The PDK used here is ASAP7 with modified .lib files: the timing, capacitance and power values were changed, while the .lef, .gds and wire RC files are unchanged. All results below are for the modified .lib, and differ from what the original PDK gives.

### config.mk
export PLATFORM = asap7
export DESIGN_NAME = gate_test_sequencer_flat
export DESIGN_NICKNAME = d
export VERILOG_FILES = /design/src/rtl/gate_test_sequencer_pkg.sv /design/src/rtl/gate_test_sequencer_if.sv /design/src/rtl/gate_ref_model.sv /design/src/rtl/gate_test_sequencer.sv /design/src/flat_wrapper.sv
export SDC_FILE = /design/constraint.sdc
export NUM_CORES = 1
export LEC_CHECK = 0
export BUFFER_PORTS_ARGS = -buffer_cell BUFx2_ASAP7_75t_R
export CORE_ASPECT_RATIO = 0.9
export CORE_UTILIZATION = 25
export CORNER = TC
export DETAILED_ROUTE_END_ITERATION = 10
export GPL_TIMING_DRIVEN = 0
export PLACE_DENSITY = 0.52
export SYNTH_ARGS = -nofsm -noshare
export SYNTH_HDL_FRONTEND = slang
export SYNTH_SLANG_ARGS = --single-unit
export TC_NLDM_LIB_FILES = /design/modified/asap7sc7p5t_AO_RVT_TT_nldm_211120.lib /design/modified/asap7sc7p5t_INVBUF_RVT_TT_nldm_220122.lib /design/modified/asap7sc7p5t_OA_RVT_TT_nldm_211120.lib /design/modified/asap7sc7p5t_SIMPLE_RVT_TT_nldm_211120.lib /design/modified/asap7sc7p5t_SEQ_RVT_TT_nldm_220123.lib
### constraint.sdc
# times in ps, capacitances in fF
create_clock -name clk -period 250 [get_ports clk]
set_input_delay 0 -clock clk [delete_from_list [all_inputs] [get_ports clk]]
set_output_delay 0 -clock clk [all_outputs]
set_load 5 [all_outputs]
### src/rtl/gate_test_sequencer_pkg.sv
`default_nettype none
// ============================================================================
// gate_test_sequencer_pkg
//   Gate encodings, sequencer state type and the golden truth-table function.
//   Revision: 1.0
// ============================================================================
package gate_test_sequencer_pkg;

   localparam logic [2:0] GATE_AND  = 3'd0;
   localparam logic [2:0] GATE_OR   = 3'd1;
   localparam logic [2:0] GATE_NAND = 3'd2;
   localparam logic [2:0] GATE_NOR  = 3'd3;
   localparam logic [2:0] GATE_XOR  = 3'd4;
   localparam logic [2:0] GATE_XNOR = 3'd5;

   typedef enum logic [1:0] {
      ST_IDLE  = 2'd0,
      ST_APPLY = 2'd1,
      ST_CHECK = 2'd2,
      ST_DONE  = 2'd3
   } seq_state_e;

   function automatic logic sel_is_legal(input logic [2:0] sel);
      return (sel <= GATE_XNOR);
   endfunction

   // Illegal selects return 0; callers gate them out via sel_is_legal.
   function automatic logic expected_y(input logic [2:0] sel, input logic a, input logic b);
      logic y;
      case (sel)
         GATE_AND:  y = a & b;
         GATE_OR:   y = a | b;
         GATE_NAND: y = ~(a & b);
         GATE_NOR:  y = ~(a | b);
         GATE_XOR:  y = a ^ b;
         GATE_XNOR: y = ~(a ^ b);
         default:   y = 1'b0;
      endcase
      return y;
   endfunction

endpackage
`default_nettype wire

### src/rtl/gate_test_sequencer_if.sv
`default_nettype none
// ============================================================================
// gate_test_sequencer_if
//   Control, gate-drive and result signals between the sequencer and its user.
//   Revision: 1.0
// ============================================================================
interface gate_test_sequencer_if;

   logic       start;
   logic [2:0] gate_sel;
   logic       A;
   logic       B;
   logic       Y;
   logic       busy;
   logic       done;
   logic       pass;
   logic [2:0] err_count;
   logic [3:0] fail_vec;
   logic       sel_err;

   // master: the sequencer itself; slave: the environment that starts it and hosts the gate
   modport master (
      input  start, gate_sel, Y,
      output A, B, busy, done, pass, err_count, fail_vec, sel_err
   );

   modport slave (
      output start, gate_sel, Y,
      input  A, B, busy, done, pass, err_count, fail_vec, sel_err
   );

endinterface
`default_nettype wire

### src/rtl/gate_ref_model.sv
`default_nettype none
// ============================================================================
// gate_ref_model
//   Combinational golden output for a 2-input gate of the selected type.
//   Revision: 1.0
// ============================================================================
module gate_ref_model
   import gate_test_sequencer_pkg::*;
(
   input  wire logic [2:0] sel_i,
   input  wire logic       a_i,
   input  wire logic       b_i,
   output logic            y_o
);

   assign y_o = expected_y(sel_i, a_i, b_i);

endmodule
`default_nettype wire

### src/rtl/gate_test_sequencer.sv
`default_nettype none
// ============================================================================
// gate_test_sequencer
//   Walks {A,B} through 00..11, holds each DWELL cycles, checks Y per gate type.
//   Revision: 1.0
// ============================================================================
module gate_test_sequencer
   import gate_test_sequencer_pkg::*;
#(
   parameter int DWELL = 2
) (
   input  wire logic              clk,
   input  wire logic              rst_n,
   gate_test_sequencer_if.master  bus
);

   localparam int                CNT_W    = $clog2(DWELL + 1);
   localparam logic [CNT_W-1:0]  CNT_LAST = (CNT_W)'(DWELL - 1);

   seq_state_e        state_q;
   logic [1:0]        vec_q;
   logic [CNT_W-1:0]  cnt_q;
   logic [2:0]        sel_q;
   logic              a_q;
   logic              b_q;
   logic              busy_q;
   logic              done_q;
   logic              pass_q;
   logic [2:0]        err_count_q;
   logic [3:0]        fail_vec_q;
   logic              sel_err_q;

   logic              y_exp;
   logic              mismatch;
   logic [2:0]        err_count_d;
   logic [3:0]        fail_vec_d;

   // a_q/b_q always equal vec_q while in CHECK, so they address the model directly
   gate_ref_model u_ref (
      .sel_i (sel_q),
      .a_i   (a_q),
      .b_i   (b_q),
      .y_o   (y_exp)
   );

   always_comb begin
      mismatch    = (bus.Y != y_exp);
      err_count_d = err_count_q + {2'b00, mismatch};
      fail_vec_d  = fail_vec_q | (mismatch ? (4'b0001 << vec_q) : 4'b0000);
   end

   always_ff @(posedge clk) begin
      if (!rst_n) begin
         state_q     <= ST_IDLE;
         vec_q       <= 2'd0;
         cnt_q       <= '0;
         sel_q       <= 3'd0;
         a_q         <= 1'b0;
         b_q         <= 1'b0;
         busy_q      <= 1'b0;
         done_q      <= 1'b0;
         pass_q      <= 1'b0;
         err_count_q <= 3'd0;
         fail_vec_q  <= 4'd0;
         sel_err_q   <= 1'b0;
      end else begin
         done_q <= 1'b0;
         case (state_q)
            ST_IDLE: begin
               a_q <= 1'b0;
               b_q <= 1'b0;
               if (bus.start) begin
                  sel_q       <= bus.gate_sel;
                  pass_q      <= 1'b0;
                  err_count_q <= 3'd0;
                  fail_vec_q  <= 4'd0;
                  busy_q      <= 1'b1;
                  vec_q       <= 2'd0;
                  cnt_q       <= '0;
                  if (sel_is_legal(bus.gate_sel)) begin
                     sel_err_q <= 1'b0;
                     state_q   <= ST_APPLY;
                  end else begin
                     sel_err_q <= 1'b1;
                     done_q    <= 1'b1;
                     state_q   <= ST_DONE;
                  end
               end
            end
            ST_APPLY: begin
               cnt_q <= cnt_q + 1'b1;
               if (cnt_q == CNT_LAST) begin
                  state_q <= ST_CHECK;
               end
            end
            ST_CHECK: begin
               err_count_q <= err_count_d;
               fail_vec_q  <= fail_vec_d;
               if (vec_q == 2'd3) begin
                  // pass must include this final comparison, hence the _d values
                  pass_q  <= ~sel_err_q & (err_count_d == 3'd0);
                  done_q  <= 1'b1;
                  a_q     <= 1'b0;
                  b_q     <= 1'b0;
                  state_q <= ST_DONE;
               end else begin
                  vec_q      <= vec_q + 2'd1;
                  {a_q, b_q} <= vec_q + 2'd1;
                  cnt_q      <= '0;
                  state_q    <= ST_APPLY;
               end
            end
            ST_DONE: begin
               busy_q  <= 1'b0;
               state_q <= ST_IDLE;
            end
            default: state_q <= ST_IDLE;
         endcase
      end
   end

   assign bus.A         = a_q;
   assign bus.B         = b_q;
   assign bus.busy      = busy_q;
   assign bus.done      = done_q;
   assign bus.pass      = pass_q;
   assign bus.err_count = err_count_q;
   assign bus.fail_vec  = fail_vec_q;
   assign bus.sel_err   = sel_err_q;

endmodule
`default_nettype wire
### src/flat_wrapper.sv
// flat-port wrapper written by rule: the top's interface ports become plain ports
module gate_test_sequencer_flat import gate_test_sequencer_pkg::*;
#(
   parameter int DWELL = 2
)
  (clk, rst_n, bus_start, bus_gate_sel, bus_Y, bus_A, bus_B, bus_busy, bus_done, bus_pass, bus_err_count, bus_fail_vec, bus_sel_err);
  gate_test_sequencer_if bus_i ();
  input  wire logic clk;
  input  wire logic rst_n;
  input wire logic [$bits(bus_i.start)-1:0] bus_start;
  input wire logic [$bits(bus_i.gate_sel)-1:0] bus_gate_sel;
  input wire logic [$bits(bus_i.Y)-1:0] bus_Y;
  output wire logic [$bits(bus_i.A)-1:0] bus_A;
  output wire logic [$bits(bus_i.B)-1:0] bus_B;
  output wire logic [$bits(bus_i.busy)-1:0] bus_busy;
  output wire logic [$bits(bus_i.done)-1:0] bus_done;
  output wire logic [$bits(bus_i.pass)-1:0] bus_pass;
  output wire logic [$bits(bus_i.err_count)-1:0] bus_err_count;
  output wire logic [$bits(bus_i.fail_vec)-1:0] bus_fail_vec;
  output wire logic [$bits(bus_i.sel_err)-1:0] bus_sel_err;
  assign bus_i.start = bus_start;
  assign bus_i.gate_sel = bus_gate_sel;
  assign bus_i.Y = bus_Y;
  assign bus_A = bus_i.A;
  assign bus_B = bus_i.B;
  assign bus_busy = bus_i.busy;
  assign bus_done = bus_i.done;
  assign bus_pass = bus_i.pass;
  assign bus_err_count = bus_i.err_count;
  assign bus_fail_vec = bus_i.fail_vec;
  assign bus_sel_err = bus_i.sel_err;
  gate_test_sequencer #(.DWELL(DWELL)) u_core (.clk(clk), .rst_n(rst_n), .bus(bus_i));
endmodule
### asap7_excerpts/config.mk
# Excerpt of asap7/config.mk
# A value set with ?= is a default, which the design's own settings replace.
export DONT_USE_CELLS          = *x1p*_ASAP7* *xp*_ASAP7*
export DONT_USE_CELLS          += SDF* ICG*
export IO_PLACER_H             ?= M4
export IO_PLACER_V             ?= M5
export PLACE_DENSITY ?= 0.60
export MIN_ROUTING_LAYER       ?= M2
export MIN_CLK_ROUTING_LAYER   ?= M4
export MAX_ROUTING_LAYER       ?= M7
### asap7_excerpts/tech.lef
# Excerpt of asap7/lef/asap7_tech_1x_201209.lef
LAYER M1
  TYPE ROUTING ;
  DIRECTION VERTICAL ;
  PITCH 0.036 ;
  WIDTH 0.018 ;
END M1
LAYER M2
  TYPE ROUTING ;
  DIRECTION HORIZONTAL ;
  WIDTH 0.018 ;
  PITCH 0.045 0.036 ;
END M2
LAYER M3
  TYPE ROUTING ;
  DIRECTION VERTICAL ;
  PITCH 0.036 ;
  WIDTH 0.018 ;
END M3
LAYER M4
  TYPE ROUTING ;
  DIRECTION HORIZONTAL ;
  PITCH 0.048 ;
  WIDTH 0.024 ;
END M4
LAYER M5
  TYPE ROUTING ;
  DIRECTION VERTICAL ;
  PITCH 0.048 ;
  WIDTH 0.024 ;
END M5
LAYER M6
  TYPE ROUTING ;
  DIRECTION HORIZONTAL ;
  PITCH 0.064 ;
  WIDTH 0.032 ;
END M6
LAYER M7
  TYPE ROUTING ;
  DIRECTION VERTICAL ;
  PITCH 0.064 ;
  WIDTH 0.032 ;
  TYPE ROUTING ;
  DIRECTION VERTICAL ;
END M7
# Excerpt of asap7/lef/asap7sc7p5t_28_R_1x_220121a.lef
SITE asap7sc7p5t
  CLASS CORE ;
  SIZE 0.054 BY 0.270 ;
END asap7sc7p5t
### asap7_excerpts/setRC.tcl
# Excerpt of asap7/setRC.tcl
# kohm/um and fF/um, for estimates until the routed wires are extracted.
set_layer_rc -layer M2 -resistance 4.62311E-02 -capacitance 1.84542E-01
set_layer_rc -layer M3 -resistance 3.63251E-02 -capacitance 1.53955E-01
set_layer_rc -layer M4 -resistance 2.03083E-02 -capacitance 1.89434E-01
set_layer_rc -layer M5 -resistance 1.93005E-02 -capacitance 1.71593E-01
set_layer_rc -layer M6 -resistance 1.18619E-02 -capacitance 1.76146E-01
set_layer_rc -layer M7 -resistance 1.25311E-02 -capacitance 1.47030E-01
set_wire_rc -signal -resistance 3.23151E-02 -capacitance 1.73323E-01
set_wire_rc -clock -resistance 5.13971E-02 -capacitance 1.44549E-01
### asap7_excerpts/modified/cells.lib
/* modified .lib: these are not the original PDK's values */
/* Excerpt of the modified library that the flow read. It holds, for a selection of cell families,
   the type with the most instances after synthesis (run 1). It also covers part of the worst setup
   path after layout (run 1). Delay tables are given for some arcs of that path, cut to the rows and
   columns near its slews and loads. Where several tables fit an arc's edges, the slowest sets its
   delay; tables that set no delay on this path are left out. The other tables are samples, cut to
   their first index points. Units and nominal conditions, the same in each file, are given once.
   Everything else is left out. */
/* /design/modified/asap7sc7p5t_AO_RVT_TT_nldm_211120.lib (modified) */
library (asap7sc7p5t_AO_RVT_TT_nldm_211120) {
  delay_model : table_lookup;
  capacitive_load_unit (1,ff);
  leakage_power_unit : "1pW";
  time_unit : "1ps";
  voltage_unit : "1V";
  nom_voltage : 0.7;
  lu_table_template (delay_template_7x7_x1) {
    variable_1 : input_net_transition;
    variable_2 : total_output_net_capacitance;
  }
  cell (AO21x1_ASAP7_75t_R) {
    area : 0.08748;
    leakage_power () {
      value : 126.186;
    }
    pin (Y) {
      direction : output;
      function : "(A1 * A2) + (B)";
      timing () {
        related_pin : "A2";
        timing_sense : positive_unate;
        timing_type : combinational;
        cell_fall (delay_template_7x7_x1) {
          index_1 ("10, 20");
          index_2 ("0.72, 1.44");
          values ( \
            "19.1016, 21.9405", \
            "21.9383, 24.7694" \
          );
        }
      }
    }
    pin (A1) {
      direction : input;
      capacitance : 0.561585;
    }
    pin (A2) {
      direction : input;
      capacitance : 0.57572;
    }
    pin (B) {
      direction : input;
      capacitance : 0.576444;
    }
  }
  cell (AO32x1_ASAP7_75t_R) {
    area : 0.11664;
    pin (Y) {
      direction : output;
      function : "(A1 * A2 * A3) + (B1 * B2)";
      timing () {
        related_pin : "A1";
        timing_sense : positive_unate;
        timing_type : combinational;
        when : "(A2 * A3 * B1 * !B2)";
        cell_fall (delay_template_7x7_x1) {
          index_1 ("5, 10, 20");
          index_2 ("0.72, 1.44, 2.88");
          values ( \
            "25.1008, 28.2818, 33.6105", \
            "26.2564, 29.4212, 34.7535", \
            "28.5378, 31.7162, 37.0433" \
          );
        }
      }
      timing () {
        related_pin : "B2";
        timing_sense : positive_unate;
        timing_type : combinational;
        when : "(A1 * A2 * !A3 * B1)";
        cell_fall (delay_template_7x7_x1) {
          index_1 ("10, 20");
          index_2 ("0.72, 1.44");
          values ( \
            "28.3087, 31.5421", \
            "31.2295, 34.4736" \
          );
        }
      }
    }
    pin (A1) {
      direction : input;
      capacitance : 0.507423;
    }
    pin (A2) {
      direction : input;
      capacitance : 0.421041;
    }
    pin (A3) {
      direction : input;
      capacitance : 0.46998;
    }
    pin (B1) {
      direction : input;
      capacitance : 0.447482;
    }
    pin (B2) {
      direction : input;
      capacitance : 0.405144;
    }
  }
}
/* /design/modified/asap7sc7p5t_INVBUF_RVT_TT_nldm_220122.lib (modified) */
library (asap7sc7p5t_INVBUF_RVT_TT_nldm_211120) {
  lu_table_template (delay_template_7x7_x1) {
    variable_1 : input_net_transition;
    variable_2 : total_output_net_capacitance;
  }
  power_lut_template (power_template_7x7_x1) {
    variable_1 : input_transition_time;
    variable_2 : total_output_net_capacitance;
  }
  cell (BUFx2_ASAP7_75t_R) {
    area : 0.0729;
    leakage_power () {
      value : 240.11;
    }
    pin (Y) {
      direction : output;
      function : "A";
      timing () {
        related_pin : "A";
        timing_sense : positive_unate;
        timing_type : combinational;
        cell_rise (delay_template_7x7_x1) {
          index_1 ("5, 10, 20");
          index_2 ("1.44, 2.88, 5.76");
          values ( \
            "11.826, 14.1413, 18.3136", \
            "13.0674, 15.3341, 19.5828", \
            "15.3233, 17.6053, 21.7592" \
          );
        }
      }
    }
    pin (A) {
      direction : input;
      capacitance : 0.603735;
    }
  }
  cell (INVx1_ASAP7_75t_R) {
    area : 0.04374;
    leakage_power () {
      value : 48.6009;
    }
    pin (Y) {
      direction : output;
      function : "!A";
      timing () {
        related_pin : "A";
        timing_sense : negative_unate;
        timing_type : combinational;
        cell_rise (delay_template_7x7_x1) {
          index_1 ("5, 10, 20");
          index_2 ("0.72, 1.44");
          values ( \
            "5.66386, 8.06982", \
            "7.13348, 9.52504", \
            "9.50642, 12.5203" \
          );
        }
      }
      internal_power () {
        related_pin : "A";
        rise_power (power_template_7x7_x1) {
          index_1 ("5, 10, 20");
          index_2 ("0.72, 1.44, 2.88");
          values ( \
            "0.182364, 0.187136, 0.190359", \
            "0.174355, 0.178857, 0.180235", \
            "0.171547, 0.174393, 0.18005" \
          );
        }
      }
    }
    pin (A) {
      direction : input;
      capacitance : 0.737714;
    }
  }
}
/* /design/modified/asap7sc7p5t_OA_RVT_TT_nldm_211120.lib (modified) */
library (asap7sc7p5t_OA_RVT_TT_nldm_211120) {
  lu_table_template (delay_template_7x7_x1) {
    variable_1 : input_net_transition;
    variable_2 : total_output_net_capacitance;
  }
  cell (OA21x2_ASAP7_75t_R) {
    area : 0.10206;
    leakage_power () {
      value : 289.85;
    }
    pin (Y) {
      direction : output;
      function : "(A1 * B) + (A2 * B)";
    }
    pin (A1) {
      direction : input;
      capacitance : 0.771011;
    }
    pin (A2) {
      direction : input;
      capacitance : 0.812998;
    }
    pin (B) {
      direction : input;
      capacitance : 0.795989;
    }
  }
  cell (OA222x2_ASAP7_75t_R) {
    area : 0.17496;
    pin (Y) {
      direction : output;
      function : "(A1 * B1 * C1) + (A1 * B1 * C2) + (A1 * B2 * C1) + (A1 * B2 * C2) + (A2 * B1 * C1) + (A2 * B1 * C2) + (A2 * B2 * C1) + (A2 * B2 * C2)";
      timing () {
        related_pin : "B2";
        timing_sense : positive_unate;
        timing_type : combinational;
        when : "(!A1 * A2 * !B1 * !C1 * C2)";
        cell_fall (delay_template_7x7_x1) {
          index_1 ("5, 10");
          index_2 ("1.44, 2.88");
          values ( \
            "20.9535, 23.7841", \
            "21.888, 24.7182" \
          );
        }
      }
    }
    pin (A1) {
      direction : input;
      capacitance : 0.818809;
    }
    pin (A2) {
      direction : input;
      capacitance : 0.758148;
    }
    pin (B1) {
      direction : input;
      capacitance : 0.75699;
    }
    pin (B2) {
      direction : input;
      capacitance : 0.693488;
    }
    pin (C1) {
      direction : input;
      capacitance : 0.76239;
    }
    pin (C2) {
      direction : input;
      capacitance : 0.71611;
    }
  }
}
/* /design/modified/asap7sc7p5t_SIMPLE_RVT_TT_nldm_211120.lib (modified) */
library (asap7sc7p5t_SIMPLE_RVT_TT_nldm_211120) {
  lu_table_template (delay_template_7x7_x1) {
    variable_1 : input_net_transition;
    variable_2 : total_output_net_capacitance;
  }
  power_lut_template (power_template_7x7_x1) {
    variable_1 : input_transition_time;
    variable_2 : total_output_net_capacitance;
  }
  cell (AND2x2_ASAP7_75t_R) {
    area : 0.08748;
    leakage_power () {
      value : 194.722;
    }
    pin (Y) {
      direction : output;
      function : "(A * B)";
      timing () {
        related_pin : "A";
        timing_sense : positive_unate;
        timing_type : combinational;
        cell_fall (delay_template_7x7_x1) {
          index_1 ("20, 40, 80");
          index_2 ("1.44, 2.88");
          values ( \
            "22.3692, 25.1077", \
            "28.213, 31.0303", \
            "36.9684, 39.9936" \
          );
        }
      }
      internal_power () {
        related_pin : "B";
        rise_power (power_template_7x7_x1) {
          index_1 ("5, 10");
          index_2 ("1.44, 2.88, 5.76");
          values ( \
            "0.241634, 0.252573, 0.263775", \
            "0.236967, 0.247786, 0.259244" \
          );
        }
      }
    }
    pin (A) {
      direction : input;
      capacitance : 0.691156;
    }
    pin (B) {
      direction : input;
      capacitance : 0.75264;
    }
  }
  cell (MAJx2_ASAP7_75t_R) {
    area : 0.13122;
    leakage_power () {
      value : 350.021;
    }
    pin (Y) {
      direction : output;
      function : "(A * B) + (A * C) + (B * C)";
      timing () {
        related_pin : "A";
        timing_sense : positive_unate;
        timing_type : combinational;
        cell_rise (delay_template_7x7_x1) {
          index_1 ("5, 10");
          index_2 ("1.44, 2.88, 5.76");
          values ( \
            "15.7007, 18.4867, 23.2172", \
            "16.7694, 19.5499, 24.2802" \
          );
        }
      }
    }
    pin (A) {
      direction : input;
      capacitance : 0.800808;
    }
    pin (B) {
      direction : input;
      capacitance : 1.51113;
    }
    pin (C) {
      direction : input;
      capacitance : 1.28507;
    }
  }
  cell (NAND2x1_ASAP7_75t_R) {
    area : 0.08748;
    leakage_power () {
      value : 144.152;
    }
    pin (Y) {
      direction : output;
      function : "(!A) + (!B)";
      timing () {
        related_pin : "A";
        timing_sense : negative_unate;
        timing_type : combinational;
        cell_rise (delay_template_7x7_x1) {
          index_1 ("5, 10, 20");
          index_2 ("0.72, 1.44");
          values ( \
            "8.61299, 11.0733", \
            "10.0368, 12.5778", \
            "13.0731, 15.5662" \
          );
        }
      }
    }
    pin (A) {
      direction : input;
      capacitance : 1.27734;
    }
    pin (B) {
      direction : input;
      capacitance : 1.27753;
    }
  }
  cell (NOR2x1_ASAP7_75t_R) {
    area : 0.08748;
    leakage_power () {
      value : 85.3453;
    }
    pin (Y) {
      direction : output;
      function : "(!A * !B)";
      timing () {
        related_pin : "A";
        timing_sense : negative_unate;
        timing_type : combinational;
        cell_rise (delay_template_7x7_x1) {
          index_1 ("5, 10, 20");
          index_2 ("0.72, 1.44");
          values ( \
            "6.17244, 8.03836", \
            "7.17242, 9.05307", \
            "8.76012, 10.8528" \
          );
        }
      }
    }
    pin (A) {
      direction : input;
      capacitance : 1.30177;
    }
    pin (B) {
      direction : input;
      capacitance : 1.32233;
    }
  }
  cell (OR2x2_ASAP7_75t_R) {
    area : 0.08748;
    leakage_power () {
      value : 219.272;
    }
    pin (Y) {
      direction : output;
      function : "(A) + (B)";
      timing () {
        related_pin : "A";
        timing_sense : positive_unate;
        timing_type : combinational;
        cell_rise (delay_template_7x7_x1) {
          index_1 ("5, 10, 20");
          index_2 ("1.44, 2.88, 5.76");
          values ( \
            "20.9329, 24.7499, 31.578", \
            "22.9289, 26.7639, 33.5951", \
            "26.7387, 30.5241, 37.3526" \
          );
        }
      }
    }
    pin (A) {
      direction : input;
      capacitance : 0.618195;
    }
    pin (B) {
      direction : input;
      capacitance : 0.635332;
    }
  }
  cell (XNOR2x1_ASAP7_75t_R) {
    area : 0.17496;
    leakage_power () {
      value : 325.287;
    }
    pin (Y) {
      direction : output;
      function : "(A * B) + (!A * !B)";
      timing () {
        related_pin : "B";
        timing_sense : positive_unate;
        timing_type : combinational;
        when : "A";
        cell_fall (delay_template_7x7_x1) {
          index_1 ("20, 40");
          index_2 ("0.72, 1.44, 2.88");
          values ( \
            "20.1994, 22.3573, 26.315", \
            "25.3613, 27.5589, 31.5978" \
          );
        }
      }
    }
    pin (A) {
      direction : input;
      capacitance : 1.45878;
    }
    pin (B) {
      direction : input;
      capacitance : 1.4557;
    }
  }
}
/* /design/modified/asap7sc7p5t_SEQ_RVT_TT_nldm_220123.lib (modified) */
library (asap7sc7p5t_SEQ_RVT_TT_nldm_220123) {
  lu_table_template (delay_template_7x7) {
    variable_1 : input_net_transition;
    variable_2 : total_output_net_capacitance;
  }
  power_lut_template (passive_power_template_7x1) {
    variable_1 : input_transition_time;
  }
  cell (DFFHQNx1_ASAP7_75t_R) {
    area : 0.2916;
    leakage_power () {
      value : 229.737;
    }
    pin (QN) {
      direction : output;
      function : "IQN";
    }
    pin (CLK) {
      direction : input;
      capacitance : 0.507968;
      internal_power () {
        when : "(!D * !QN)";
        fall_power (passive_power_template_7x1) {
          index_1 ("5, 10");
          values ( \
            "0.694343, 0.69019" \
          );
        }
      }
    }
    pin (D) {
      direction : input;
      capacitance : 0.59794;
    }
    ff (IQN,IQNN) {
      clocked_on : "CLK";
      next_state : "!D";
    }
  }
  cell (DFFHQNx2_ASAP7_75t_R) {
    area : 0.30618;
    pin (QN) {
      direction : output;
      function : "IQN";
      timing () {
        related_pin : "CLK";
        timing_sense : non_unate;
        timing_type : rising_edge;
        cell_fall (delay_template_7x7) {
          index_1 ("20, 40");
          index_2 ("2.88, 5.76");
          values ( \
            "63.9687, 72.7983", \
            "69.288, 78.1211" \
          );
        }
      }
    }
    pin (CLK) {
      direction : input;
      capacitance : 0.508099;
    }
    pin (D) {
      direction : input;
      capacitance : 0.598161;
    }
    ff (IQN,IQNN) {
      clocked_on : "CLK";
      next_state : "!D";
    }
  }
}
Results with the modified .lib:
-- Yosys cells after proc, flatten, opt, wreduce, memory -nomap -nowiden
Index checks and enable logic that the tools add are counted.
- add/subtract/negate cells: 3
- magnitude comparators: 1
- equality and inequality tests: 15
- shift-type cells: 1
- multiplexer cells: 29
- bitwise logic cells: 9
- reductions and logical operators: 13
- operators by type and width (operator ; count):
    two-way mux 2 bit ; 7
    one-hot mux 1 bit (2 select lines) ; 5
    AND reduction 3 bit ; 3
    two-way mux 1 bit ; 8
    two-way mux 4 bit ; 2
    one-hot mux 2 bit (4 select lines) ; 1
    one-hot mux 4 bit (2 select lines) ; 1
    AND reduction 2 bit ; 4
    == test 2 bit (second input constant) ; 3
    == test 3 x 2 -> 1 bit (second input constant) ; 2
    == test 3 bit (second input constant) ; 2
    logical NOT 3 bit ; 2
    one-hot mux 1 bit (6 select lines) ; 1
    one-hot mux 2 bit (3 select lines) ; 1
    one-hot mux 3 bit (2 select lines) ; 1
    adder 2 x 1 -> 2 bit (second input constant) ; 2
    == test 2 x 1 -> 1 bit (second input constant) ; 2
    inequality test 2 x 1 -> 1 bit (second input constant) ; 2
    inequality test 2 bit (second input constant) ; 2
    NOT 1 bit ; 4
    bitwise OR 4 bit ; 1
    one-hot mux 2 bit (2 select lines) ; 1
    nonzero test 2 bit ; 2
    << shifter 1 x 2 -> 4 bit (first input constant) ; 1
    other kinds (10) ; 11
- register bits: 22
- input bits: 7
- output and inout port bits: 13
- logic and storage cells: 83

-- Longest topological paths before layout
Gate-level depths: netlist (run 1).
- depth after elaboration: 9
- depth in mapped cells: 7
- mapped depth without buffers: 7

-- Hierarchy
From an unflattened synthesis (run 1), not the netlist that was laid out.
- cell total of the unflattened synthesis: 141
- area total of the unflattened synthesis: 17.613 um^2
- by module, submodules not included (module ; times used ; cells an instance ; area each (um^2) ; sequential area each (um^2)):
    gate_test_sequencer ; 1 ; 130 ; 16.388 ; 6.415
    gate_ref_model ; 1 ; 11 ; 1.225 ; 0.000

-- Worst setup path after synthesis (run 1)
No wires, ideal clock.
- kind: register to register
- start point: reg u_core.a_q, in the netlist u_core.bus.A
- end point: reg u_core.pass_q, in the netlist u_core.bus.pass
- arrival time: 237.0 ps
- path slack: -6.1 ps
- stages on the path, launching flop included: 8
- path buffers: 0
- clock period less this slack: 256.1 ps
- path through: DFFHQNx1 XNOR2x1 AO21x1 OA222x2 XNOR2x1 AND2x2 AO32x1 AO32x1
- word-level cells in the longest chain between the ends: 9
- elaborated cells on any way between the ends: 13
- classes of those cells: 1 x add/sub; 1 x eq/ne; 3 x mux; 7 x bitwise; 1 x reduce/logical
- ends and longest elaborated chain (item ; RTL line ; source):
    start, declared ; gate_test_sequencer.sv:24 ; logic a_q;
    start signal, assigned ; gate_test_sequencer.sv:108 ; {a_q, b_q} <= vec_q + 2'd1;
    bitwise XOR 1 bit, or another cell as far along ; gate_test_sequencer_pkg.sv:35, gate_test_sequencer_pkg.sv:36 ;
    NOT 1 bit, on equally long branches ; gate_test_sequencer_pkg.sv:36, gate_test_sequencer_pkg.sv:33, gate_test_sequencer_pkg.sv:34 ;
    one-hot mux 1 bit (6 select lines) (*) ; gate_test_sequencer_pkg.sv:30 ; case (sel)
    inequality test 1 bit (*) ; gate_test_sequencer.sv:47 ; mismatch = (bus.Y != y_exp);
    adder 3 x 1 -> 3 bit (*) ; gate_test_sequencer.sv:48 ; err_count_d = err_count_q + {2'b00, mismatch};
    logical NOT 3 bit (*) ; gate_test_sequencer.sv:101 ; pass_q <= ~sel_err_q & (err_count_d == 3'd0);
    AND 1 bit (*) ; gate_test_sequencer.sv:101 ;
    two-way mux 1 bit (*) ; gate_test_sequencer.sv:99 ; if (vec_q == 2'd3) begin
    one-hot mux 1 bit (2 select lines) (*) ; gate_test_sequencer.sv:68 ; case (state_q)
    end signal, assigned ; gate_test_sequencer.sv:101 ;
    end, declared ; gate_test_sequencer.sv:28 ; logic pass_q;
Mark *: on every way between the ends. The rest lies on a longest branch, timed or not. The select of a mux whose other input is x is not followed.
A chain may end at the register's enable or synchronous reset.

-- Worst setup path in the final report (run 1)
Ends and elaborated chain as after synthesis.

-- Cells and area after synthesis (run 1), for the excerpt's cell types
- instances and area (cell ; count ; area of all instances (um^2)):
    DFFHQNx1 ; 22 ; 6.415
    INVx1 ; 22 ; 0.962
    AND2x2 ; 12 ; 1.050
    OA21x2 ; 9 ; 0.919
    NOR2x1 ; 8 ; 0.700
    AO21x1 ; 7 ; 0.612
    AO32x1 ; 5 ; 0.583
    NAND2x1 ; 5 ; 0.437
    BUFx2 ; 4 ; 0.292
    XNOR2x1 ; 3 ; 0.525
    OR2x2 ; 3 ; 0.262
    OA222x2 ; 1 ; 0.175
    MAJx2 ; 1 ; 0.131
    other types (12) ; 32 ; 3.703
    total ; 134 ; 16.767

-- Cell delays on the worst setup path of the routed design (run 1)
Loads are pin plus wire capacitance. Wire resistance can move a delay away from a plain table lookup.
- kind: register to register
- launch clock arrival: 34.2 ps
- arc by arc (cell ; pins ; transitions ; input wire delay (ps) ; input transition (ps) ; fanout ; load capacitance (fF) ; cell delay (ps) ; output arrival (ps)):
    DFFHQNx2 ; CLK -> QN ; rise -> fall ; 0.0 ; 29.8 ; 5 ; 5.51 ; 74.5 ; 108.7
    XNOR2x1 ; B -> Y ; fall -> fall ; 0.3 ; 38.1 ; 1 ; 0.66 ; 24.7 ; 133.7
    AO21x1 ; A2 -> Y ; fall -> fall ; 0.1 ; 12.7 ; 1 ; 0.76 ; 20.0 ; 153.7
    OA222x2 ; B2 -> Y ; fall -> fall ; 0.1 ; 9.4 ; 2 ; 2.29 ; 23.4 ; 177.2
    XNOR2x1 ; A -> Y ; fall -> fall ; 0.2 ; 11.8 ; 5 ; 4.67 ; 27.6 ; 204.9
    AND2x2 ; A -> Y ; fall -> fall ; 0.7 ; 32.2 ; 2 ; 1.49 ; 26.0 ; 231.6
    AO32x1 ; A1 -> Y ; fall -> fall ; 0.1 ; 9.3 ; 1 ; 1.16 ; 28.0 ; 259.7
    AO32x1 ; B2 -> Y ; fall -> fall ; 0.2 ; 13.9 ; 1 ; 0.68 ; 29.3 ; 289.1
- arrival time: 289.2 ps
- data required time: 285.6 ps
- path slack: -3.6 ps

Results with the modified .lib:
==> results.txt, run 1 <==
Proportion of netlist area held by the largest area contributor: 38.3%
Post-synthesis to final-layout area growth: 25.5%
Net switching power: 79.0 uW
Flop pwr share: 49.9%
VDD IR-drop max: 3.05 mV
Routed wire length: 345 um
CP startpoint kind: flop
Global-route wire length before repair: 576 um
Row count: 28
Flop and latch count out of synthesis: 22
Portion of total power attributed to combinational logic: 29.7%
DRC violations left: 0
Class of the tightest hold or removal check: in -> reg
Final setup vio count: 3
Most area-consuming cells after synthesis: DFFHQNx1_ASAP7_75t_R 38%, AND2x2_ASAP7_75t_R 6.3%, INVx1_ASAP7_75t_R 5.7%
Synth Warn #: 1
Clock power frac: 20.3%
Fraction of layout cells with a size suffix above 1: 47.3%
Number of cells in the design after placement: 209
DPL Wire Length: 261 um
Die width: 10.6 um
M3 wire len: 159 um
Area used by multi-input combinational logic: 9.01 um2
Pwr per Cell Area: 13,300 nW/um2
Max Cap Viol: 0
I/O pins: 20
Clock root buffer: BUFx2_ASAP7_75t_R
Arrival time reported for the critical path endpoint: 289 ps
Setup skew after layout: 3.58 ps
Routed wire per std cell: 1.53 um
Maximum number of pins on one net before global-route repair: 14
Register-to-register setup slack: -4 ps
Worst path setup slack after routing: -3.61 ps
Insertion delay to the later sink of the worst-skew pair: 34 ps
Final standard cell utilization of the core: 32.4%
Slew Limit Fails: 0
Die height: 9.77 um
Wl on M2: 157 um
Most common cell after layout, fill and taps aside: BUFx2_ASAP7_75t_R
Rel. slew slack: 78.6%
Number of hold violations in the final report: 0
Gr ovfl total: 0
Pin slew with the least headroom to its limit: 68.3 ps
Vias post-DR: 1,255
Tmin final: 254 ps
Critical Path RT: 286 ps
Synth Instances: 134
Peak clock frequency supported by timing: 3940 MHz
Max FO, Critical Path: 5
Total Neg Setup Slack: -7.29 ps
CTS tree: done
Area of the mapped netlist: 16.8 um2
Number of design-rule violations left by the first detailed-router iteration: 28
Via/cell ratio: 5.58
Port buffer count: 19
Cell Int Power: 201 uW
Total track usage: 4.27%
FF+latch area: 6.44 um2
Commonest cells after routing, fill and taps aside: 34 x BUFx2_ASAP7_75t_R, 22 x INVx1_ASAP7_75t_R, 20 x DFFHQNx1_ASAP7_75t_R
Endpoint class of the critical path: flop
Initial core utilization: 25.8%
# fillers: 318
Worst slack after detailed placement: -16.9 ps
Sequential area share after synthesis: 38.3%
CTS buffer count: 3
Sum of M4 wire segment lengths after detailed routing: 21 um
Run status: complete, but fails checks
Number of nets at the end of the flow: 177
Non-filler cells, final: 225
Setup repair after global routing missed its margin: yes
Clock slew at the register clock pins of the worst setup and hold paths: 30 ps
Number of nets with antenna violations after routing: 0
Setup Crit Path Kind: reg -> reg
Sink count of the clock tree: 22
Cell type with the largest total area after synthesis: DFFHQNx1_ASAP7_75t_R
Max Root-Sink Buffers: 2
Violations in the final reports: setup timing
Total core area: 64.9 um2
Area of the die: 104 um2
Post-synthesis average cell area: 0.125 um2
Ratio of final minimum period to clock period: 101%
ANT cells: 0
Length of the first detailed-routing pass in iterations: 4
Leak pwr: 0.0250 uW
Net switching share of the total power: 28.2%
Number of distinct standard cells referenced by the synthesized netlist: 25
Placer Congestion: 0.519
Post-synth net total: 141
CTS HTree Levels: 1
Number of global-route vias before repair: 1,246
[routing by layer]
| layer | part of all wire [%] | track usage, % | up-vias |
|---|---|---|---|
| M4 | 6.1 | 1.73 | 13 |
| M2 | 46 | 10.2 | 672 |
| M3 | 46 | 8.11 | 51 |
| M5 | 2.0 | 0.756 | 0 |
| M7 | 0 | 0 | - |
| M6 | 0 | 0 | 0 |
| M1 | - | - | 519 |
[flip-flops by register name, indices dropped and copies added (netlist names)]
register              cells
u_core.bus.fail_vec       4
u_core.bus.err_count      3
u_core.sel_q              3
u_core.cnt_q              2
u_core.state_q            2
u_core.vec_q              2
u_core.bus.A              1
u_core.bus.B              1
u_core.bus.busy           1
u_core.bus.done           1
u_core.bus.pass           1
u_core.bus.sel_err        1
[power by group through the flow]
stage / Clock (uW) / Sequential [uW] / Combinational, uW
finish: 56.9 / 140 / 83.2
global route: 61.2 / 140 / 86.6
CTS: 58.1 / 140 / 83.5
detailed placement: 0 / 146 / 72.3
global placement: 0 / 146 / 71.8
floorplan: 0 / 146 / 60.2
[worst paths after layout]
kind | start | to | cells past startpoint
max | u_core.bus.A$_SDFFE_PN0P_ | u_core.bus.pass$_SDFFE_PN0P_ | 7
max reg2reg | u_core.bus.A$_SDFFE_PN0P_ | u_core.bus.pass$_SDFFE_PN0P_ | 7
min | bus_start | u_core.state_q[0]$_SDFFE_PN0P_ | 3
min reg2reg | u_core.bus.pass$_SDFFE_PN0P_ | u_core.bus.pass$_SDFFE_PN0P_ | 2
[cells by family (layout without fill, tap and decap cells)]
group	after synthesis	count (layout)	synth area share (%)
simple gates	42	42	22.2
compound gates	36	36	24.8
buf+inv	27	62	8.00
flops	22	22	38.3
xor+xnor	6	6	6.00
fa+ha+maj	1	1	0.783
[through the flow]
| step | power, uW | area [um2] | hold slack (ps) |
|---|---|---|---|
| floorplan | 206 | 16.8 | 10.7 |
| global placement | 218 | 19.8 | 22.5 |
| detailed placement | 218 | 19.8 | 22.6 |
| CTS | 281 | 21.0 | 1.61 |
| global route | 288 | 21.0 | 0.736 |
| finish | 280 | 21.0 | 2.31 |
[timing repair]
item                                   4_1_cts  5_1_grt
hold buffers                                 8        0
endpoints found under the hold margin        8        0
setup buffers                                4        0
pin swaps                                    9        6
resized for setup                            1        0
setup endpoints to repair                    5        6
[critical path: stages (launching register included)]
cell and delay [ps]:
DFFHQNx2_ASAP7_75t_R 74, XNOR2x1_ASAP7_75t_R 25, AO21x1_ASAP7_75t_R 20, OA222x2_ASAP7_75t_R 23, XNOR2x1_ASAP7_75t_R 28, AND2x2_ASAP7_75t_R 26
AO32x1_ASAP7_75t_R 28, AO32x1_ASAP7_75t_R 29
[cells in the mapped netlist]
cell / instances
OR3x1_ASAP7_75t_R: 2
NAND2x1_ASAP7_75t_R: 5
OA21x2_ASAP7_75t_R: 9
OA211x2_ASAP7_75t_R: 7
AO22x1_ASAP7_75t_R: 3
AND3x1_ASAP7_75t_R: 10
AO32x1_ASAP7_75t_R: 5
BUFx2_ASAP7_75t_R: 4
NOR2x1_ASAP7_75t_R: 8
MAJx2_ASAP7_75t_R: 1
AOI21x1_ASAP7_75t_R: 1
AND2x2_ASAP7_75t_R: 12
XNOR2x1_ASAP7_75t_R: 3
AND4x2_ASAP7_75t_R: 1
OA31x2_ASAP7_75t_R: 1
AND4x1_ASAP7_75t_R: 1
AO21x1_ASAP7_75t_R: 7
AOI211x1_ASAP7_75t_R: 1
BUFx3_ASAP7_75t_R: 1
OAI22x1_ASAP7_75t_R: 1
OR2x2_ASAP7_75t_R: 3
INVx1_ASAP7_75t_R: 22
OA222x2_ASAP7_75t_R: 1
XOR2x2_ASAP7_75t_R: 3
DFFHQNx1_ASAP7_75t_R: 22
[layout make-up]
cell class	instances	area share [%]
clock inverter	1	0.347
buffer	5	1.80
multi-input combinational	85	42.8
inverter	22	4.57
sequential	22	30.6
tap	56	7.76
clock buffer	3	1.04
timing repair buffer	31	11.0
(Power assumes the default switching activity.)
==> run 2, diff against run 1 <==
--- a/config.mk
+++ b/config.mk
@@ -6,11 +6,11 @@
 export NUM_CORES = 1
 export LEC_CHECK = 0
-export BUFFER_PORTS_ARGS = -buffer_cell BUFx2_ASAP7_75t_R
 export CORE_ASPECT_RATIO = 0.9
 export CORE_UTILIZATION = 25
 export CORNER = TC
 export DETAILED_ROUTE_END_ITERATION = 10
+export DONT_BUFFER_PORTS = 1
 export GPL_TIMING_DRIVEN = 0
-export PLACE_DENSITY = 0.52
+export PLACE_DENSITY = 0.49
 export SYNTH_ARGS = -nofsm -noshare
 export SYNTH_HDL_FRONTEND = slang
==> constraint.sdc (replaced) <==
# times in ps, capacitances in fF
create_clock -name clk -period 250 [get_ports clk]
set_input_delay 0 -clock clk [delete_from_list [all_inputs] [get_ports clk]]
set_output_delay 0 -clock clk [all_outputs]
set_load 0.5 [all_outputs]
Results with the modified .lib:
==> results.txt, run 2 (synthesis gave the netlist of run 1 again) <==
Number of hold violations in the final report: 0 (unchanged)
Die width: 10.6 um (unchanged)
Max FO, Critical Path: 6 (+1)
Total core area: 64.9 um2 (unchanged)
Worst slack after detailed placement: -13.6 ps (+3.37 ps)
Clock slew at the register clock pins of the worst setup and hold paths: 30 ps (about the same)
Final Cell Area: 20.2 um2 (-3.8%)
Commonest cells after routing, fill and taps aside: 23 x BUFx2_ASAP7_75t_R, 22 x INVx1_ASAP7_75t_R, 20 x DFFHQNx1_ASAP7_75t_R
Worst path setup slack after routing: -6.67 ps (-3.06 ps)
Setup Crit Path Kind: reg -> reg
Most common cell after layout, fill and taps aside: BUFx2_ASAP7_75t_R
Routed wire length: 356 um (+3.2%)
Slew Limit Fails: 0 (unchanged)
Pwr per Cell Area: 13,700 nW/um2 (+2.7%)
Setup repair after global routing missed its margin: yes
Maximum number of pins on one net before global-route repair: 14 (unchanged)
Max Root-Sink Buffers: 2 (unchanged)
Arrival time reported for the critical path endpoint: 292 ps (+3 ps)
Number of nets with antenna violations after routing: 0 (unchanged)
CP startpoint kind: flop
Run status: complete, but fails checks
I/O pins: 20 (unchanged)
DPL Wire Length: 259 um (-1.0%)
Initial core utilization: 25.8% (unchanged)
Clock root buffer: BUFx2_ASAP7_75t_R
Post-synthesis to final-layout area growth: 20.7%
Final setup vio count: 5 (+2)
DR top layer: M5
List of cells traversed by the critical path: XNOR2x1 > AO21x1 > OA222x2 > XNOR2x1 > AND2x2 > AO32x1 > AO32x1
Die height: 9.77 um (unchanged)
Sink count of the clock tree: 22 (unchanged)
Endpoint class of the critical path: flop
Hold path start: bus_gate_sel[0]
Number of design-rule violations left by the first detailed-router iteration: 28 (unchanged)
Via/cell ratio: 5.68 (+1.9%)
Peak clock frequency supported by timing: 3900 MHz (-1.2%)
CTS buffer count: 3 (unchanged)
Wl on M2: 148 um (-5.7%)
DRC violations left: 0 (unchanged)
Fraction of layout cells with a size suffix above 1: 43.7% (-3.7 points)
Rel. slew slack: 80.2% (+1.5 points)
CTS HTree Levels: 1 (unchanged)
Cell area after placement: 18.4 um2 (-7.0%)
Total power: 276 uW (-1.2%)
Insertion delay to the later sink of the worst-skew pair: 35 ps (about the same)
Flip-flop count of the largest register after layout: 4 (unchanged)
Length of the first detailed-routing pass in iterations: 3 (-1)
Critical Path RT: 286 ps (about the same)
Max Cap Viol: 0 (unchanged)
Worst reg2reg startpoint: u_core.bus.A$_SDFFE_PN0P_
ANT cells: 0 (unchanged)
Violations in the final reports: setup timing
Pin slew with the least headroom to its limit: 63.4 ps (-4.96 ps)
Area of the die: 104 um2 (unchanged)
Global-route wire length before repair: 567 um (-1.6%)
Class of the tightest hold or removal check: in -> reg
Number of global-route vias before repair: 1,160 (-6.9%)
Row count: 28 (unchanged)
Leak pwr: 0.0226 uW (-9.6%)
Worst-path cell with the longest stage delay: DFFHQNx2_ASAP7_75t_R
Vias post-DR: 1,216 (-3.1%)
Port buffer count: 0 (-19)
Largest incremental delay on the critical path: 75 ps (about the same)
Register-to-register setup slack: -7 ps (-3 ps)
Gr ovfl total: 0 (unchanged)
Ratio of final minimum period to clock period: 103% (+1.2 points)
VDD IR-drop max: 3.00 mV (-1.7%)
Destination of the critical timing path: u_core.bus.pass$_SDFFE_PN0P_
Number of nets at the end of the flow: 166 (-6.2%)
CTS tree: done
Placer Congestion: 0.507 (-2.3%)
M3 wire len: 163 um (+2.5%)
Critical path origin: u_core.bus.A$_SDFFE_PN0P_
Reg2Reg Depth: 7 (unchanged)
Total track usage: 4.38% (+0.11 points)
Routed wire per std cell: 1.66 um (+8.5%)
FF-to-FF End: u_core.bus.pass$_SDFFE_PN0P_
Sum of M4 wire segment lengths after detailed routing: 34 um (+62%)
Tmin final: 257 ps (+3.06 ps)
Setup skew after layout: 3.01 ps (-0.572 ps)
-- run 2: cell type report --
| cell class | instances | area (um2) |
|---|---|---|
| timing repair buffer | 20 | 1.52 |
| buffer | 5 | 0.379 |
| tap | 56 | 1.63 |
| clock inverter | 1 | 0.0729 |
| sequential | 22 | 6.44 |
| fill | 328 | 44.7 |
| inverter | 22 | 0.962 |
| multi-input combinational | 85 | 9.01 |
| clock buffer | 3 | 0.219 |
-- run 2: stage by stage --
stage	hold slack, ps	instances	utilization (%)	setup TNS, ps
2_1_floorplan	10.7	134	-	0
3_3_place_gp	11.2	190	28.4	-25.2
3_5_place_dp	11.5	190	28.4	-33.0
4_1_cts	0.115	212	30.9	-26.4
5_1_grt	0.454	214	31.2	-70.9
6_report	2.18	214	31.2	-24.3
-- run 2: how the worst min path moves through the flow --
| stage | endpoint | cells past startpoint |
|---|---|---|
| 2_1_floorplan | u_core.bus.fail_vec[2]$_SDFFE_PN0P_ | 1 |
| 3_3_place_gp | u_core.sel_q[0]$_SDFFE_PN0P_ | 1 |
| 3_5_place_dp | u_core.bus.pass$_SDFFE_PN0P_ | 1 |
| 4_1_cts | u_core.state_q[0]$_SDFFE_PN0P_ | 3 |
| 5_1_grt | u_core.sel_q[0]$_SDFFE_PN0P_ | 4 |
| 6_report | u_core.sel_q[0]$_SDFFE_PN0P_ | 4 |
-- run 2: what timing repair did --
action	4_1_cts	5_1_grt
setup buffers	3	1
hold buffers	15	1
setup endpoints to repair	5	7
endpoints found under the hold margin	22	1
gates resized for setup	1	0
pin swaps	13	2
-- run 2: metal layers --
| layer | GRT usage [%] | vias up |
|---|---|---|
| M7 | 0 | - |
| M6 | 0 | 0 |
| M5 | 0.994 | 0 |
| M4 | 2.01 | 12 |
| M3 | 8.17 | 64 |
| M2 | 10.2 | 644 |
| M1 | - | 496 |
-- run 2: where the power goes --
group	total, uW	internal [uW]	switching (uW)
Combinational	78.6	44.4	34.2
Sequential	140	135	5.10
Clock	58.0	20.9	37.2
Total	276	200	76.4
-- run 2: critical path, delay by kind of cell, from the launching register on --
kind,cells,cell delay (ps)
and+or+nand+nor,1,27
DFF,1,75
AOI/OAI and AO/OA,4,99
xor gates and xnor gates,2,55
==> run 3, diff against run 2 <==
Settings changed: HOLD_SLACK_MARGIN set to 3.0.
Results with the modified .lib:
==> results.txt, run 3 (synthesis gave the netlist of run 1 again) <==
Critical Path RT: 286 ps (about the same)
Number of nets at the end of the flow: 169 (+1.8%)
CTS tree: done
I/O pins: 20 (unchanged)
Endpoint class of the critical path: flop
Number of nets with antenna violations after routing: 0 (unchanged)
Port buffer count: 0 (unchanged)
Number of hold violations in the final report: 0 (unchanged)
DPL Wire Length: 259 um (unchanged)
VDD IR-drop max: 2.97 mV (-1.1%)
Class of the tightest hold or removal check: in -> reg
Worst reg2reg startpoint: u_core.bus.A$_SDFFE_PN0P_
Sink count of the clock tree: 22 (unchanged)
Flip-flop count of the largest register after layout: 4 (unchanged)
Post-synthesis to final-layout area growth: 22.0%
Fraction of layout cells with a size suffix above 1: 44.7% (+1.0 points)
ANT cells: 0 (unchanged)
Rel. slew slack: 80.0% (-0.22 points)
DRC violations left: 0 (unchanged)
Worst-path cell with the longest stage delay: DFFHQNx2_ASAP7_75t_R
Commonest cells after routing, fill and taps aside: 26 x BUFx2_ASAP7_75t_R, 22 x INVx1_ASAP7_75t_R, 20 x DFFHQNx1_ASAP7_75t_R
Routed wire per std cell: 1.65 um (-0.55%)
Row count: 28 (unchanged)
List of cells traversed by the critical path: XNOR2x1 > AO21x1 > OA222x2 > XNOR2x1 > AND2x2 > AO32x1 > AO32x1
Clock slew at the register clock pins of the worst setup and hold paths: 31 ps (about the same)
Portion of total power attributed to combinational logic: 28.8% (+0.4 points)
Arrival time reported for the critical path endpoint: 293 ps (about the same)
Clock root buffer: BUFx2_ASAP7_75t_R
CP startpoint kind: flop
Net switching share of the total power: 27.5% (-0.18 points)
Final standard cell utilization of the core: 31.5% (+0.34 points)
Slew Limit Fails: 0 (unchanged)
Length of the first detailed-routing pass in iterations: 3 (unchanged)
Violations in the final reports: setup timing
Number of design-rule violations left by the first detailed-router iteration: 31 (+11%)
Hold path start: rst_n
Via/cell ratio: 5.68 (about the same)
Most common cell after layout, fill and taps aside: BUFx2_ASAP7_75t_R
Largest incremental delay on the critical path: 76 ps (about the same)
Net switching power: 76.1 uW (-0.48%)
Vias post-DR: 1,233 (+1.4%)
Leak pwr: 0.0229 uW (+1.6%)
# fillers: 329 (+0.30%)
FF-to-FF End: u_core.bus.pass$_SDFFE_PN0P_
Insertion delay to the later sink of the worst-skew pair: 35 ps (about the same)
Setup repair after global routing missed its margin: yes
Ratio of final minimum period to clock period: 103% (about the same)
Non-filler cells, final: 217 (+1.4%)
Hold-critical path depth: 4 (unchanged)
Routed wire length: 359 um (+0.84%)
Initial core utilization: 25.8% (unchanged)
Cell Int Power: 201 uW (+0.43%)
CTS HTree Levels: 1 (unchanged)
Register-to-register setup slack: -7 ps (about the same)
Gr ovfl total: 0 (unchanged)
Area of the die: 104 um2 (unchanged)
Die width: 10.6 um (unchanged)
Number of global-route vias before repair: 1,171 (+0.95%)
Placer Congestion: 0.507 (unchanged)
Total track usage: 4.41% (+0.034 points)
Pin slew with the least headroom to its limit: 64.1 ps (+0.698 ps)
Pwr per Cell Area: 13,500 nW/um2 (-0.89%)
Flop pwr share: 50.5% (about the same)
Peak clock frequency supported by timing: 3900 MHz (about the same)
Final setup vio count: 5 (unchanged)
Die height: 9.77 um (unchanged)
Clock power frac: 20.7% (-0.3 points)
Max Root-Sink Buffers: 2 (unchanged)
Setup Crit Path Kind: reg -> reg
Run status: complete, but fails checks
Tmin final: 257 ps (+0.0414 ps)
Max Cap Viol: 0 (unchanged)
Total core area: 64.9 um2 (unchanged)
Hold Crit Endpoint: u_core.bus.pass$_SDFFE_PN0P_
Setup skew after layout: 3.52 ps (+0.517 ps)
Global-route wire length before repair: 572 um (+0.88%)
CTS buffer count: 3 (unchanged)
Max FO, Critical Path: 6 (unchanged)
Worst slack after detailed placement: -13.6 ps (unchanged)
Maximum number of pins on one net before global-route repair: 14 (unchanged)
Reg2Reg Depth: 7 (unchanged)
Worst path setup slack after routing: -6.71 ps (-0.0414 ps)
Number of cells in the design after placement: 190 (unchanged)
==> run 3: cell types whose count changed in the layout (fill, tap and decap cells not counted) <==
cell               previous run  this run
BUFx2_ASAP7_75t_R            23        26
==> run 3: repair_timing <==
action / in CTS / in global routing
setup buffers: 3 / 1
hold buffers: 17 / 2
setup endpoints to repair: 5 / 7
gates resized for setup: 1 / 0
hold endpoints to repair: 22 / 2
gates cloned: 0 / 0
pin swaps: 13 / 2
==> run 3: metal layers <==
layer / wire length, um / global-route usage (%) / up-vias / part of all wire, %
M1: - / - / 502 / -
M3: 166 / 8.29 / 54 / 46
M4: 29 / 2.01 / 12 / 8.1
M2: 153 / 10.3 / 665 / 43
M5: 9 / 0.994 / 0 / 2.5
M6: 0 / 0 / 0 / 0
M7: 0 / 0 / - / 0
==> run 3: final cells by class <==
class	instances	area [um2]	area share, %
Multi-Input combinational cell	85	9.01	44.0
Timing Repair Buffer	23	1.74	8.48
Inverter	22	0.962	4.70
Clock inverter	1	0.0729	0.356
Sequential cell	22	6.44	31.5
Buffer	5	0.379	1.85
Tap cell	56	1.63	7.98
Clock buffer	3	0.219	1.07
==> run 3: how the worst max path moves through the flow <==
stage / from / to / slack [ps] / depth (start not counted)
after floorplan: u_core.bus.B$_SDFFE_PN0P_ / u_core.bus.pass$_SDFFE_PN0P_ / 0.6 / 7
after global placement: u_core.bus.B$_SDFFE_PN0P_ / u_core.bus.pass$_SDFFE_PN0P_ / -12 / 7
after detailed placement: u_core.bus.B$_SDFFE_PN0P_ / u_core.bus.pass$_SDFFE_PN0P_ / -14 / 7
after CTS: u_core.bus.B$_SDFFE_PN0P_ / u_core.bus.fail_vec[0]$_SDFFE_PN0P_ / -6 / 7
after global routing: u_core.bus.B$_SDFFE_PN0P_ / u_core.bus.fail_vec[0]$_SDFFE_PN0P_ / -14 / 7
final: u_core.bus.A$_SDFFE_PN0P_ / u_core.bus.pass$_SDFFE_PN0P_ / -7 / 7
==> run 3: stage by stage <==
stage,setup TNS [ps],power [uW],hold slack (ps),instance area (um2)
floorplan,0,203,10.7,16.8
global placement,-25.2,208,11.2,18.4
detailed placement,-33.0,209,11.5,18.4
CTS,-26.4,277,3.22,20.2
global route,-70.9,286,4.00,20.5
finish,-27.7,277,5.21,20.5
==> run 3: worst max-delay path: cells and delay by family, from the launching register on <==
family | cells | cell delay (ps)
xor+xnor | 2 | 55
compound gates | 4 | 99
simple gates | 1 | 27
flops | 1 | 76
==> run 3: power by group through the flow <==
stage / clock [uW] / sequential [uW] / combinational [uW]
finish: 57.4 / 140 / 79.7
global placement: 0 / 146 / 62.2
detailed placement: 0 / 146 / 62.5
global route: 62.5 / 140 / 83.2
floorplan: 0 / 146 / 57.0
CTS: 58.8 / 141 / 77.4
